**config.mk**
```make
export PLATFORM = ihp-sg13g2
export DESIGN_NAME = div3_lookup_arbiter
export DESIGN_NICKNAME = d
export VERILOG_FILES = /design/src/rtl/div3_lookup_arbiter.sv
export SDC_FILE = /design/constraint.sdc
export NUM_CORES = 1
export LEC_CHECK = 0
export BUFFER_PORTS_ARGS = -buffer_cell sg13g2_buf_1
export CORE_MARGIN = 25
export CORE_UTILIZATION = 52
export CTS_BUF_LIST = sg13g2_buf_4
export DETAILED_ROUTE_END_ITERATION = 8
export GPL_ROUTABILITY_DRIVEN = 1
export PLACE_DENSITY = 0.93
export RECOVER_POWER = 25
export SLEW_MARGIN = 20
export SYNTH_ARGS = -nofsm -noshare
export SYNTH_HDL_FRONTEND = slang
export SYNTH_SLANG_ARGS = --single-unit
```
**constraint.sdc**
```tcl
create_clock -name clk -period 1.1 [get_ports clk]
set_clock_uncertainty 0.2 [all_clocks]
set_input_delay 0.165 -clock clk [delete_from_list [all_inputs] [get_ports clk]]
set_output_delay 0.165 -clock clk [all_outputs]
set_load 0.05 [all_outputs]
```
**src/rtl/div3_lookup_arbiter.sv**
```systemverilog
// div3_lookup_arbiter: round-robin sharing of one external divide-by-3 ROM among NREQ requesters
module div3_lookup_arbiter #(
  parameter int NREQ  = 2,
  parameter int MAXIN = 119
) (
  input  logic              clk,
  input  logic              rst,
  input  logic [NREQ-1:0]   req_valid,
  input  logic [7*NREQ-1:0] req_data,
  output logic [NREQ-1:0]   req_ready,
  output logic [NREQ-1:0]   rsp_valid,
  output logic [6*NREQ-1:0] rsp_quot,
  output logic [2*NREQ-1:0] rsp_rem,
  output logic [NREQ-1:0]   rsp_err,
  input  logic [NREQ-1:0]   rsp_ready,
  output logic [6:0]        rom_in,
  input  logic [5:0]        rom_out,
  output logic              busy
);
  localparam int GW = (NREQ > 2) ? 2 : 1;
  localparam logic [6:0] MAXV = 7'(MAXIN);
  typedef enum logic {IDLE, LOOK} state_t;
  state_t r_state;
  logic [GW-1:0] r_last, r_own, w_g;
  logic r_oor, w_found;
  logic [NREQ-1:0] w_elig;
  logic [1:0] w_rem;
  int w_best;
  assign w_elig = req_valid & ~rsp_valid;
  // Rank each eligible requester by its distance after r_last; the nearest one wins.
  always_comb begin
    w_found = 1'b0;
    w_g = '0;
    w_best = NREQ;
    for (int i = 0; i < NREQ; i++)
      if (w_elig[i] && ((i + NREQ - 1 - int'(r_last)) % NREQ) < w_best) begin
        w_best = (i + NREQ - 1 - int'(r_last)) % NREQ;
        w_g = GW'(i);
        w_found = 1'b1;
      end
  end
  assign req_ready = (!rst && r_state == IDLE && w_found) ? (NREQ'(1) << w_g) : '0;
  assign busy = (r_state == LOOK);
  // rom_in - 3*rom_out, only the low two bits survive truncation
  assign w_rem = rom_in[1:0] - rom_out[1:0] - {rom_out[0], 1'b0};
  always_ff @(posedge clk) begin
    if (rst) begin
      r_state <= IDLE;
      r_last <= GW'(NREQ - 1);
      r_own <= '0;
      r_oor <= 1'b0;
      rom_in <= '0;
      rsp_valid <= '0;
      rsp_quot <= '0;
      rsp_rem <= '0;
      rsp_err <= '0;
    end else begin
      for (int i = 0; i < NREQ; i++)
        if (rsp_ready[i]) rsp_valid[i] <= 1'b0;
      if (r_state == IDLE) begin
        if (w_found) begin
          rom_in <= req_data[7*w_g +: 7];
          r_oor <= req_data[7*w_g +: 7] > MAXV;
          r_own <= w_g;
          r_last <= w_g;
          r_state <= LOOK;
        end
      end else begin
        rsp_valid[r_own] <= 1'b1;
        rsp_quot[6*r_own +: 6] <= r_oor ? 6'd0 : rom_out;
        rsp_rem[2*r_own +: 2] <= r_oor ? 2'd0 : w_rem;
        rsp_err[r_own] <= r_oor;
        r_state <= IDLE;
      end
    end
  end
endmodule

```
==> metrics.cfg, run 1 <==
[cts]
clock_latency_ns = 0.21
cts_tree = built
clkTransAtPathRegs_ns = 0.04
cts-buffers-inserted = 9
cts_max_level = 3
cts_sinks = 31
clockBufferDepth = 2
root_buffer = buf_4

[pwr]
peakVddDrop_mv = 4.786
p_clk_share_pct = 22.1
swShare_pct = 21.70
combPwrFrac_pct = 16.4
seqPwrFrac_pct = 61.5
p_int_mw = 2.095
power.density_nw_per_um2 = 689.4
p_total_mw = 2.675
p_leak_nw = 104.5
switchingPower_uw = 580.4

[floorplan]
die_h_um = 123.5
die_width_um = 123.5
taps = 0
die_area_um2 = 15260
core-area_um2 = 5240
start_util_pct = 53.64
rows = 19
ios = 56

[routing]
drc = 0
drt_iter0_markers = 51
wirelength_mm = 6.344
avgRoutedWirePerCell_um = 22.10
antenna_left = 0
vias = 1443
via_per_inst = 5.028
dr.pass1.iters = 4

[critical_path]
end_kind = output pin
worstReg2RegEnd = rom_in[2]
cp_data_arrival_time_ns = 0.99
reg2reg_slack_ns = -0.17
critPathCapture = req_ready[1]
worstSetupPathType = register to output pin
crit_start = rsp_valid[0]
r2r_cells = 8
startpoint_type = register
crit_fanout = 3
worstReg2RegStart = rsp_valid[0]
cp.required_ns = 0.73

[placement]
portBuffers = 55
placed_area_um2 = 3511
hpwlAfterDp_mm = 4.976
placed_cells = 257
place_congestion = 0.5471

[sta]
finalCritPeriodShare_pct = 123.2
relSlewSlack_pct = 90.64
rsz0062_at_grt = true
drv_fanout = 0
period_needed_ns = 1.355
timing.setup.tns_ns = -1.870
tightest_slew_ns = 0.2347
layout_setup_ws_ns = -0.2554
max_freq_mhz = 737.8
setup_viol = 12
hold_viol_final = 0
final_max_slew_viol_count = 0

[grt]
grt_pass1_vias = 1575
busiest_layer = Metal2
gr-usage-metal4_pct = 0
grt_antenna_before_repair = 0
grt_pass1_wl_mm = 9.993
grt-ovfl-total = 0
grt_use_metal2_pct = 14.17
grt_util_metal3_pct = 9.550
grt_start_max_net_pins = 9
grt_usage_pct = 5.804

[finish]
n_antenna_cell = 0
layout_commonest_cell = buf_1
nNetsFinal = 308
area_delta_synth_final_pct = 38.09
final_cell_area_um2 = 3881
layout-drive-gt1-share_pct = 11.15
final_util_pct = 74.07
final_cells = 287
layout_common_cells = buf_1, nand2_1, tiehi

[yosys]
ys.flop_type = dfrbpq_1
synth_top_area_share_pct = 54.03
ys_warn_count = 1
yosysTopAreaCell = dfrbpq_1
ys_seq_area_share_pct = 54.03
synth_area_um2 = 2811
synth_cell_types = 28
ys_ff_latch = 31
synthTopCellsByArea = dfrbpq_1, nand2_1, a21oi_1, o21ai_1, a21o_1
syn_area_per_cell_um2 = 16.93
synthCells = 166

[outcome]
violations = negative setup slack
status = finished, violations left

[worst_hold_path]
holdPathStages = 4
hp-class = input port to register

[job]
drv_cap = 0

-- synthesized netlist by cell type (2+ instances only) --
cell type   n
inv_1       2
nor2b_2     2
nor2b_1     6
a21oi_2     2
nand2_1    36
nor2_1      2
xnor2_1     2
buf_8       4
nand2b_1    4
nand4_1     2
nand3b_1    2
nand3_1     2
o21ai_1    17
a21o_1      8
dfrbpq_1   31
buf_1       6
a21oi_1    27
-- critical path, stage by stage (launching register included) --
cell,delay (ns)
dfrbpq_2,0.19
nand3b_1,0.10
nand2_2,0.08
buf_1,0.10
buf_8,0.08
nor3_2,0.11
buf_8,0.12
-- worst min-delay path by stage --
stage	from	slack, ns	endpoint
after floorplan	r_last	0.10	r_last
after global placement	rsp_rem[1]	0.08	rsp_rem[1]
after detailed placement	rsp_rem[1]	0.08	rsp_rem[1]
after CTS	req_data[10]	0.003	rom_in[3]
after global routing	req_data[0]	0.002	rom_in[0]
final	rom_out[4]	0.01	rsp_quot[10]
-- sequential cells by signal (all words and copies together), names as in the netlist, 2 cells and up --
name,count
rsp_rem,4
rsp_err,2
rsp_quot,12
rom_in,7
rsp_valid,2
-- per-layer routing --
layer	share of wire, %	routed length, um
Metal2	52	3288
Metal3	45	2873
Metal4	2.9	182
Metal5	0	0
-- final cells by class --
| class | instances | area (um^2) |
|---|---|---|
| Clock buffer | 9 | 130.6 |
| Timing Repair Buffer | 87 | 820.1 |
| Clock inverter | 7 | 38.10 |
| Fill cell | 261 | 1359 |
| Sequential cell | 31 | 1526 |
| Inverter | 2 | 16.33 |
| Tie cell | 31 | 225.0 |
| Multi-Input combinational cell | 120 | 1125 |
-- power groups by stage --
stage	combinational (mW)	sequential [mW]	clock [mW]
detailed placement	0.400	1.66	0
global route	0.480	1.65	0.659
CTS	0.438	1.65	0.611
finish	0.439	1.65	0.591
global placement	0.391	1.66	0
floorplan	0.197	1.76	0
-- cell families (layout without fill, tap and decap cells) --
kind of cell	Yosys count	in the layout	share of synthesized area (%)
compound gates	54	54	18.85
xor+xnor	3	3	1.549
buf+inv	14	105	6.133
flops	31	31	54.03
mux	1	1	0.6456
other cells	1	31	0.2582
simple gates	62	62	18.53
-- per-stage QoR --
stage / setup WS, ns / hold WS (ns)
finish: -0.2554 / 0.01119
global route: -0.3557 / 0.001531
CTS: -0.2413 / 0.002670
detailed placement: -0.07689 / 0.08003
global placement: -0.03098 / 0.07664
floorplan: -0.2912 / 0.1049
-- repair_timing --
action                     in CTS  in global routing
setup endpoints to repair      10                 13
hold buffers                   10                  0
setup buffers                   3                  2
pin swaps                       3                  3
hold endpoints to repair       10                  0
gates cloned                    0                  0
gates resized for setup         3                  2
Note: power is estimated with default switching activity, not from simulation.
==> run 2: changes to the inputs <==
Settings changed: CORE_UTILIZATION 52 to 41, CTS_CLUSTER_SIZE set to 6, PLACE_DENSITY 0.93 to 0.78.
==> metrics.cfg, run 2 (synthesis gave the netlist of run 1 again) <==
[pwr]
p_leak_nw = 185.7  ; +78%
swShare_pct = 21.46  ; -0.23 points
switchingPower_uw = 570.3  ; -1.7%
p_clk_share_pct = 21.6  ; -0.5 points
p_total_mw = 2.657  ; -0.69%
peakVddDrop_mv = 4.510  ; -5.8%
seqPwrFrac_pct = 62.0  ; +0.5 points
p_int_mw = 2.087  ; -0.40%
combPwrFrac_pct = 16.4  ; about the same
power.density_nw_per_um2 = 682.7  ; -0.97%

[cts]
cts_max_level = 3  ; unchanged
clockBufferDepth = 2  ; unchanged
root_buffer = buf_4
clock_latency_ns = 0.21  ; about the same
cts-buffers-inserted = 9  ; unchanged
cts_sinks = 31  ; unchanged
clkTransAtPathRegs_ns = 0.04  ; about the same
cts_tree = built

[routing]
avgRoutedWirePerCell_um = 22.53  ; +1.9%
drc = 0  ; unchanged
antenna_left = 0  ; unchanged
wirelength_mm = 6.444  ; +1.6%
drt_iter0_markers = 71  ; +39%
vias = 1431  ; -0.83%
dr.pass1.iters = 4  ; unchanged
via_per_inst = 5.003  ; -0.48%

[sta]
finalCritPeriodShare_pct = 116.8  ; -6.4 points
setup_viol = 2  ; -10
final_max_slew_viol_count = 0  ; unchanged
layout_setup_ws_ns = -0.1852  ; +0.07014 ns
tightest_slew_ns = 0.2380  ; +0.003251 ns
hold_viol_final = 0  ; unchanged
rsz0062_at_grt = true
max_freq_mhz = 778.1  ; +5.5%
relSlewSlack_pct = 90.51  ; -0.13 points
drv_fanout = 0  ; unchanged
period_needed_ns = 1.285  ; -0.07014 ns

[finish]
layout_commonest_cell = buf_1
regMostFlops = rsp_quot
layout-drive-gt1-share_pct = 11.54  ; +0.39 points
n_antenna_cell = 0  ; unchanged
area_delta_synth_final_pct = 38.48
multi_input_area_um2 = 1130  ; +0.48%
register_area_um2 = 1526  ; unchanged
nNetsFinal = 310  ; +0.65%
final_util_pct = 59.73  ; -14 points
reg_top3 = rsp_quot x12, rom_in x7, rsp_rem x4
final_cells = 286  ; -0.35%
layout.filler_cells = 355  ; +36%
largest_reg_flops = 12  ; unchanged
layout_common_cells = buf_1, nand2_1, tiehi

[placement]
hpwlAfterDp_mm = 5.044  ; +1.4%
placed_cells = 258  ; +0.39%
dp_slack_ns = -0.03077  ; +0.04612 ns
portBuffers = 55  ; unchanged
place_congestion = 0.5331  ; -2.6%

[grt]
grt_start_max_net_pins = 9  ; unchanged
grt_pass1_wl_mm = 10.32  ; +3.2%
grt-ovfl-total = 0  ; unchanged
grt_usage_pct = 5.313  ; -0.49 points
grt_pass1_vias = 1547  ; -1.8%
grt_antenna_before_repair = 0  ; unchanged

[job]
drv_cap = 0  ; unchanged

[floorplan]
taps = 0  ; unchanged
die_area_um2 = 17630  ; +16%
ios = 56  ; unchanged
start_util_pct = 43.14  ; -11 points
rows = 21  ; +2
die_width_um = 132.8  ; +7.5%
core-area_um2 = 6516  ; +24%
die_h_um = 132.8  ; +7.5%

[critical_path]
cp_top_family = simple AND/OR/NAND/NOR gates
startpoint_type = register
cp.required_ns = 0.73  ; about the same
cp_num_cells = 5  ; -1
crit_fanout = 4  ; +1
end_kind = output pin
r2r_cells = 6  ; -2
cp_data_arrival_time_ns = 0.92  ; -0.07 ns
worstPathBufferInverterCount = 2  ; -1
path_cells = nand3b_1, nand2_2, inv_4, nor4_2, buf_8
cp_slowest_cell = dfrbpq_2
max_stage_delay_ns = 0.19  ; about the same
worstSetupPathType = register to output pin

[outcome]
status = finished, violations left
violations = negative setup slack

[worst_hold_path]
holdPathStages = 3  ; -1
hp-class = input port to register

-- run 2: cell count changes in the layout (fill, tap and decap cells not counted), sizes merged --
cell / delta
inv: -3
dlygate4sd3: +3
buf: -1
-- run 2: cell type report --
| type | count | share of cell area (%) |
|---|---|---|
| Timing Repair Buffer | 89 | 21.63 |
| Clock inverter | 4 | 0.5594 |
| Sequential cell | 31 | 39.21 |
| Inverter | 2 | 0.4196 |
| Multi-Input combinational cell | 120 | 29.04 |
| Clock buffer | 9 | 3.357 |
| Tie cell | 31 | 5.781 |
-- run 2: per-layer routing --
metal	up-vias	wire length, um	GRT usage, %
Metal5	-	0	0
Metal4	0	133	0
Metal3	30	2841	8.155
Metal2	611	3469	13.73
Metal1	790	-	-
-- run 2: path summary, 6_finish.rpt --
kind | slack, ns | end | startpoint
min reg2reg | 0.09 | rsp_rem[3] | rsp_rem[3]
max reg2reg | 0.01 | rom_in[0] | rsp_valid[0]
min | 0.008 | rom_in[5] | req_data[12]
max | -0.19 | req_ready[0] | rsp_valid[0]
-- run 2: power by group through the flow --
stage | clock network, mW | registers (mW) | logic (mW)
4_1_cts | 0.602 | 1.65 | 0.435
2_1_floorplan | 0 | 1.76 | 0.197
6_report | 0.573 | 1.65 | 0.437
3_3_place_gp | 0 | 1.66 | 0.392
5_1_grt | 0.653 | 1.65 | 0.479
3_5_place_dp | 0 | 1.66 | 0.397
-- run 2: per-stage QoR --
stage          hold slack (ns)  instance area [um^2]   TNS [ns]
2_1_floorplan           0.1049                  3059    -0.4923
3_3_place_gp           0.08372                  3496  -0.006616
3_5_place_dp           0.08678                  3496    -0.1599
4_1_cts              0.0002890                  3905     -1.269
5_1_grt               0.003832                  3892    -0.8802
6_report              0.007583                  3892    -0.3359
-- run 2: repair_timing --
item                                    4_1_cts  5_1_grt
hold endpoints to repair                     14        0
resized for setup                             0        4
hold buffers                                 13        0
setup buffers                                24        1
pin swaps                                     9        3
endpoints found under the setup margin        4       10
-- run 2: worst register-to-register path: stages (launching register included) --
cell and delay [ns]:
dfrbpq_2 0.19, nand3b_1 0.14, buf_1 0.11, buf_8 0.08
a21o_1 0.11, o21ai_1 0.05, a21oi_1 0.08
==> run 3: changes to the inputs <==
Settings changed: CTS_CLUSTER_SIZE 6 to unset, SKIP_LAST_GASP set to 1.
==> metrics.cfg, run 3 (synthesis gave the netlist of run 1 again) <==
[outcome]
status = finished, violations left
violations = negative setup slack

[worst_hold_path]
hold_path_end = rom_in[5]
holdPathStages = 3  ; unchanged
hp-class = input port to register
worstHoldStart = req_data[12]

[critical_path]
crit_fanout = 4  ; unchanged
end_kind = output pin
reg2reg_slack_ns = 0.01  ; about the same
worstReg2RegStart = rsp_valid[0]
cp_data_arrival_time_ns = 0.92  ; about the same
startpoint_type = register
cp.required_ns = 0.73  ; about the same
r2r_cells = 6  ; unchanged
crit_start = rsp_valid[0]
worstReg2RegEnd = rom_in[0]
worstSetupPathType = register to output pin

[finish]
largest_reg_flops = 12  ; unchanged
n_antenna_cell = 0  ; unchanged
reg_top3 = rsp_quot x12, rom_in x7, rsp_rem x4
nNetsFinal = 309  ; -0.32%
layout-drive-gt1-share_pct = 11.58  ; +0.040 points
final_cell_area_um2 = 3876  ; -0.42%
register_area_um2 = 1526  ; unchanged
layout_common_cells = buf_1, nand2_1, tiehi
area_delta_synth_final_pct = 37.90
layout.filler_cells = 357  ; +0.56%
multi_input_area_um2 = 1130  ; unchanged
layout_commonest_cell = buf_1
regMostFlops = rsp_quot

[pwr]
swShare_pct = 21.47  ; about the same
p_leak_nw = 186.1  ; +0.21%
switchingPower_uw = 570.1  ; about the same
peakVddDrop_mv = 4.510  ; about the same
p_clk_share_pct = 21.6  ; about the same
p_int_mw = 2.085  ; about the same
power.density_nw_per_um2 = 685.0  ; +0.34%
p_total_mw = 2.655  ; about the same
seqPwrFrac_pct = 62.0  ; about the same
combPwrFrac_pct = 16.4  ; about the same

[floorplan]
rows = 21  ; unchanged
core-area_um2 = 6516  ; unchanged
die_area_um2 = 17630  ; unchanged
taps = 0  ; unchanged
start_util_pct = 43.14  ; unchanged
die_h_um = 132.8  ; unchanged
ios = 56  ; unchanged
die_width_um = 132.8  ; unchanged

[routing]
wirelength_mm = 6.406  ; -0.59%
vias = 1415  ; -1.1%
wl_metal3_mm = 2.863  ; +0.77%
drt_iter0_markers = 69  ; -2.8%
drc = 0  ; unchanged
routed-wl-metal4_um = 167  ; +26%
via_per_inst = 4.965  ; -0.77%
dr.pass1.iters = 4  ; unchanged
avgRoutedWirePerCell_um = 22.48  ; -0.24%
wl_metal2_mm = 3.375  ; -2.7%
antenna_left = 0  ; unchanged

[cts]
cts_max_level = 3  ; unchanged
root_buffer = buf_4
cts_tree = built
clkTransAtPathRegs_ns = 0.04  ; about the same
cts-buffers-inserted = 9  ; unchanged
clockBufferDepth = 2  ; unchanged
clock_latency_ns = 0.21  ; about the same
cts_sinks = 31  ; unchanged

[sta]
drv_fanout = 0  ; unchanged
setup_viol = 2  ; unchanged
rsz0062_at_grt = true
max_freq_mhz = 778.5  ; about the same
relSlewSlack_pct = 90.51  ; about the same
hold_viol_final = 0  ; unchanged
finalCritPeriodShare_pct = 116.8  ; about the same
layout_setup_ws_ns = -0.1844  ; +0.0007700 ns
final_max_slew_viol_count = 0  ; unchanged
hold_ws_ns = 0.01284  ; +0.005257 ns
tightest_slew_ns = 0.2379  ; -0.000008345 ns
period_needed_ns = 1.284  ; -0.0007700 ns

[grt]
grt-ovfl-total = 0  ; unchanged
grt_start_max_net_pins = 9  ; unchanged
grt_pass1_wl_mm = 10.28  ; -0.35%
grt_antenna_before_repair = 0  ; unchanged
grt_usage_pct = 5.296  ; -0.017 points
grt_pass1_vias = 1540  ; -0.45%

[placement]
portBuffers = 55  ; unchanged
place_congestion = 0.5331  ; unchanged
hpwlAfterDp_mm = 5.044  ; unchanged
placed_area_um2 = 3496  ; unchanged

[job]
drv_cap = 0  ; unchanged

## run 3: worst max-delay path: stages (launching register included)
cell and delay (ns):
dfrbpq_2 0.19, nand3b_1 0.14, nand2_2 0.08, inv_4 0.03, nor4_2 0.14, buf_8 0.13
## run 3: how the worst max path moves through the flow
stage | endpoint
finish | req_ready[0]
global placement | rom_in[0]
detailed placement | req_ready[0]
CTS | req_ready[0]
global route | req_ready[0]
floorplan | req_ready[0]
## run 3: layer usage
layer / track usage [%] / vias up / part of all wire [%]
Metal5: 0 / - / 0
Metal4: 0 / 0 / 2.6
Metal3: 8.135 / 22 / 45
Metal2: 13.68 / 605 / 53
Metal1: - / 788 / -
## run 3: stage by stage
| stage | setup slack, ns | std cells | setup TNS, ns | utilization (%) |
|---|---|---|---|---|
| floorplan | -0.2912 | 196 | -0.4923 | - |
| global placement | -0.006616 | 258 | -0.006616 | 53.66 |
| detailed placement | -0.03077 | 258 | -0.1599 | 53.66 |
| CTS | -0.1932 | 289 | -1.311 | 59.68 |
| global route | -0.2591 | 285 | -0.9115 | 59.48 |
| finish | -0.1844 | 285 | -0.3337 | 59.48 |
## run 3: power groups by stage
stage	Combinational (mW)	Clock, mW	Sequential [mW]
after CTS	0.433	0.602	1.65
after global routing	0.477	0.653	1.65
final	0.434	0.574	1.65
after floorplan	0.197	0	1.76
after detailed placement	0.397	0	1.66
after global placement	0.392	0	1.66
## run 3: cell type report
cell class,count,share of cell area [%]
Timing Repair Buffer,88,21.30
Clock inverter,4,0.5618
Clock buffer,9,3.371
Tie cell,31,5.805
Sequential cell,31,39.37
Inverter,2,0.4213
Multi-Input combinational cell,120,29.17
## run 3: timing repair
| action | in CTS | in global routing |
|---|---|---|
| gates resized for setup | 0 | 4 |
| endpoints found under the setup margin | 4 | 10 |
| setup buffers | 24 | 1 |
| hold buffers | 12 | 0 |
| hold endpoints to repair | 14 | 0 |
| pin swaps | 4 | 3 |
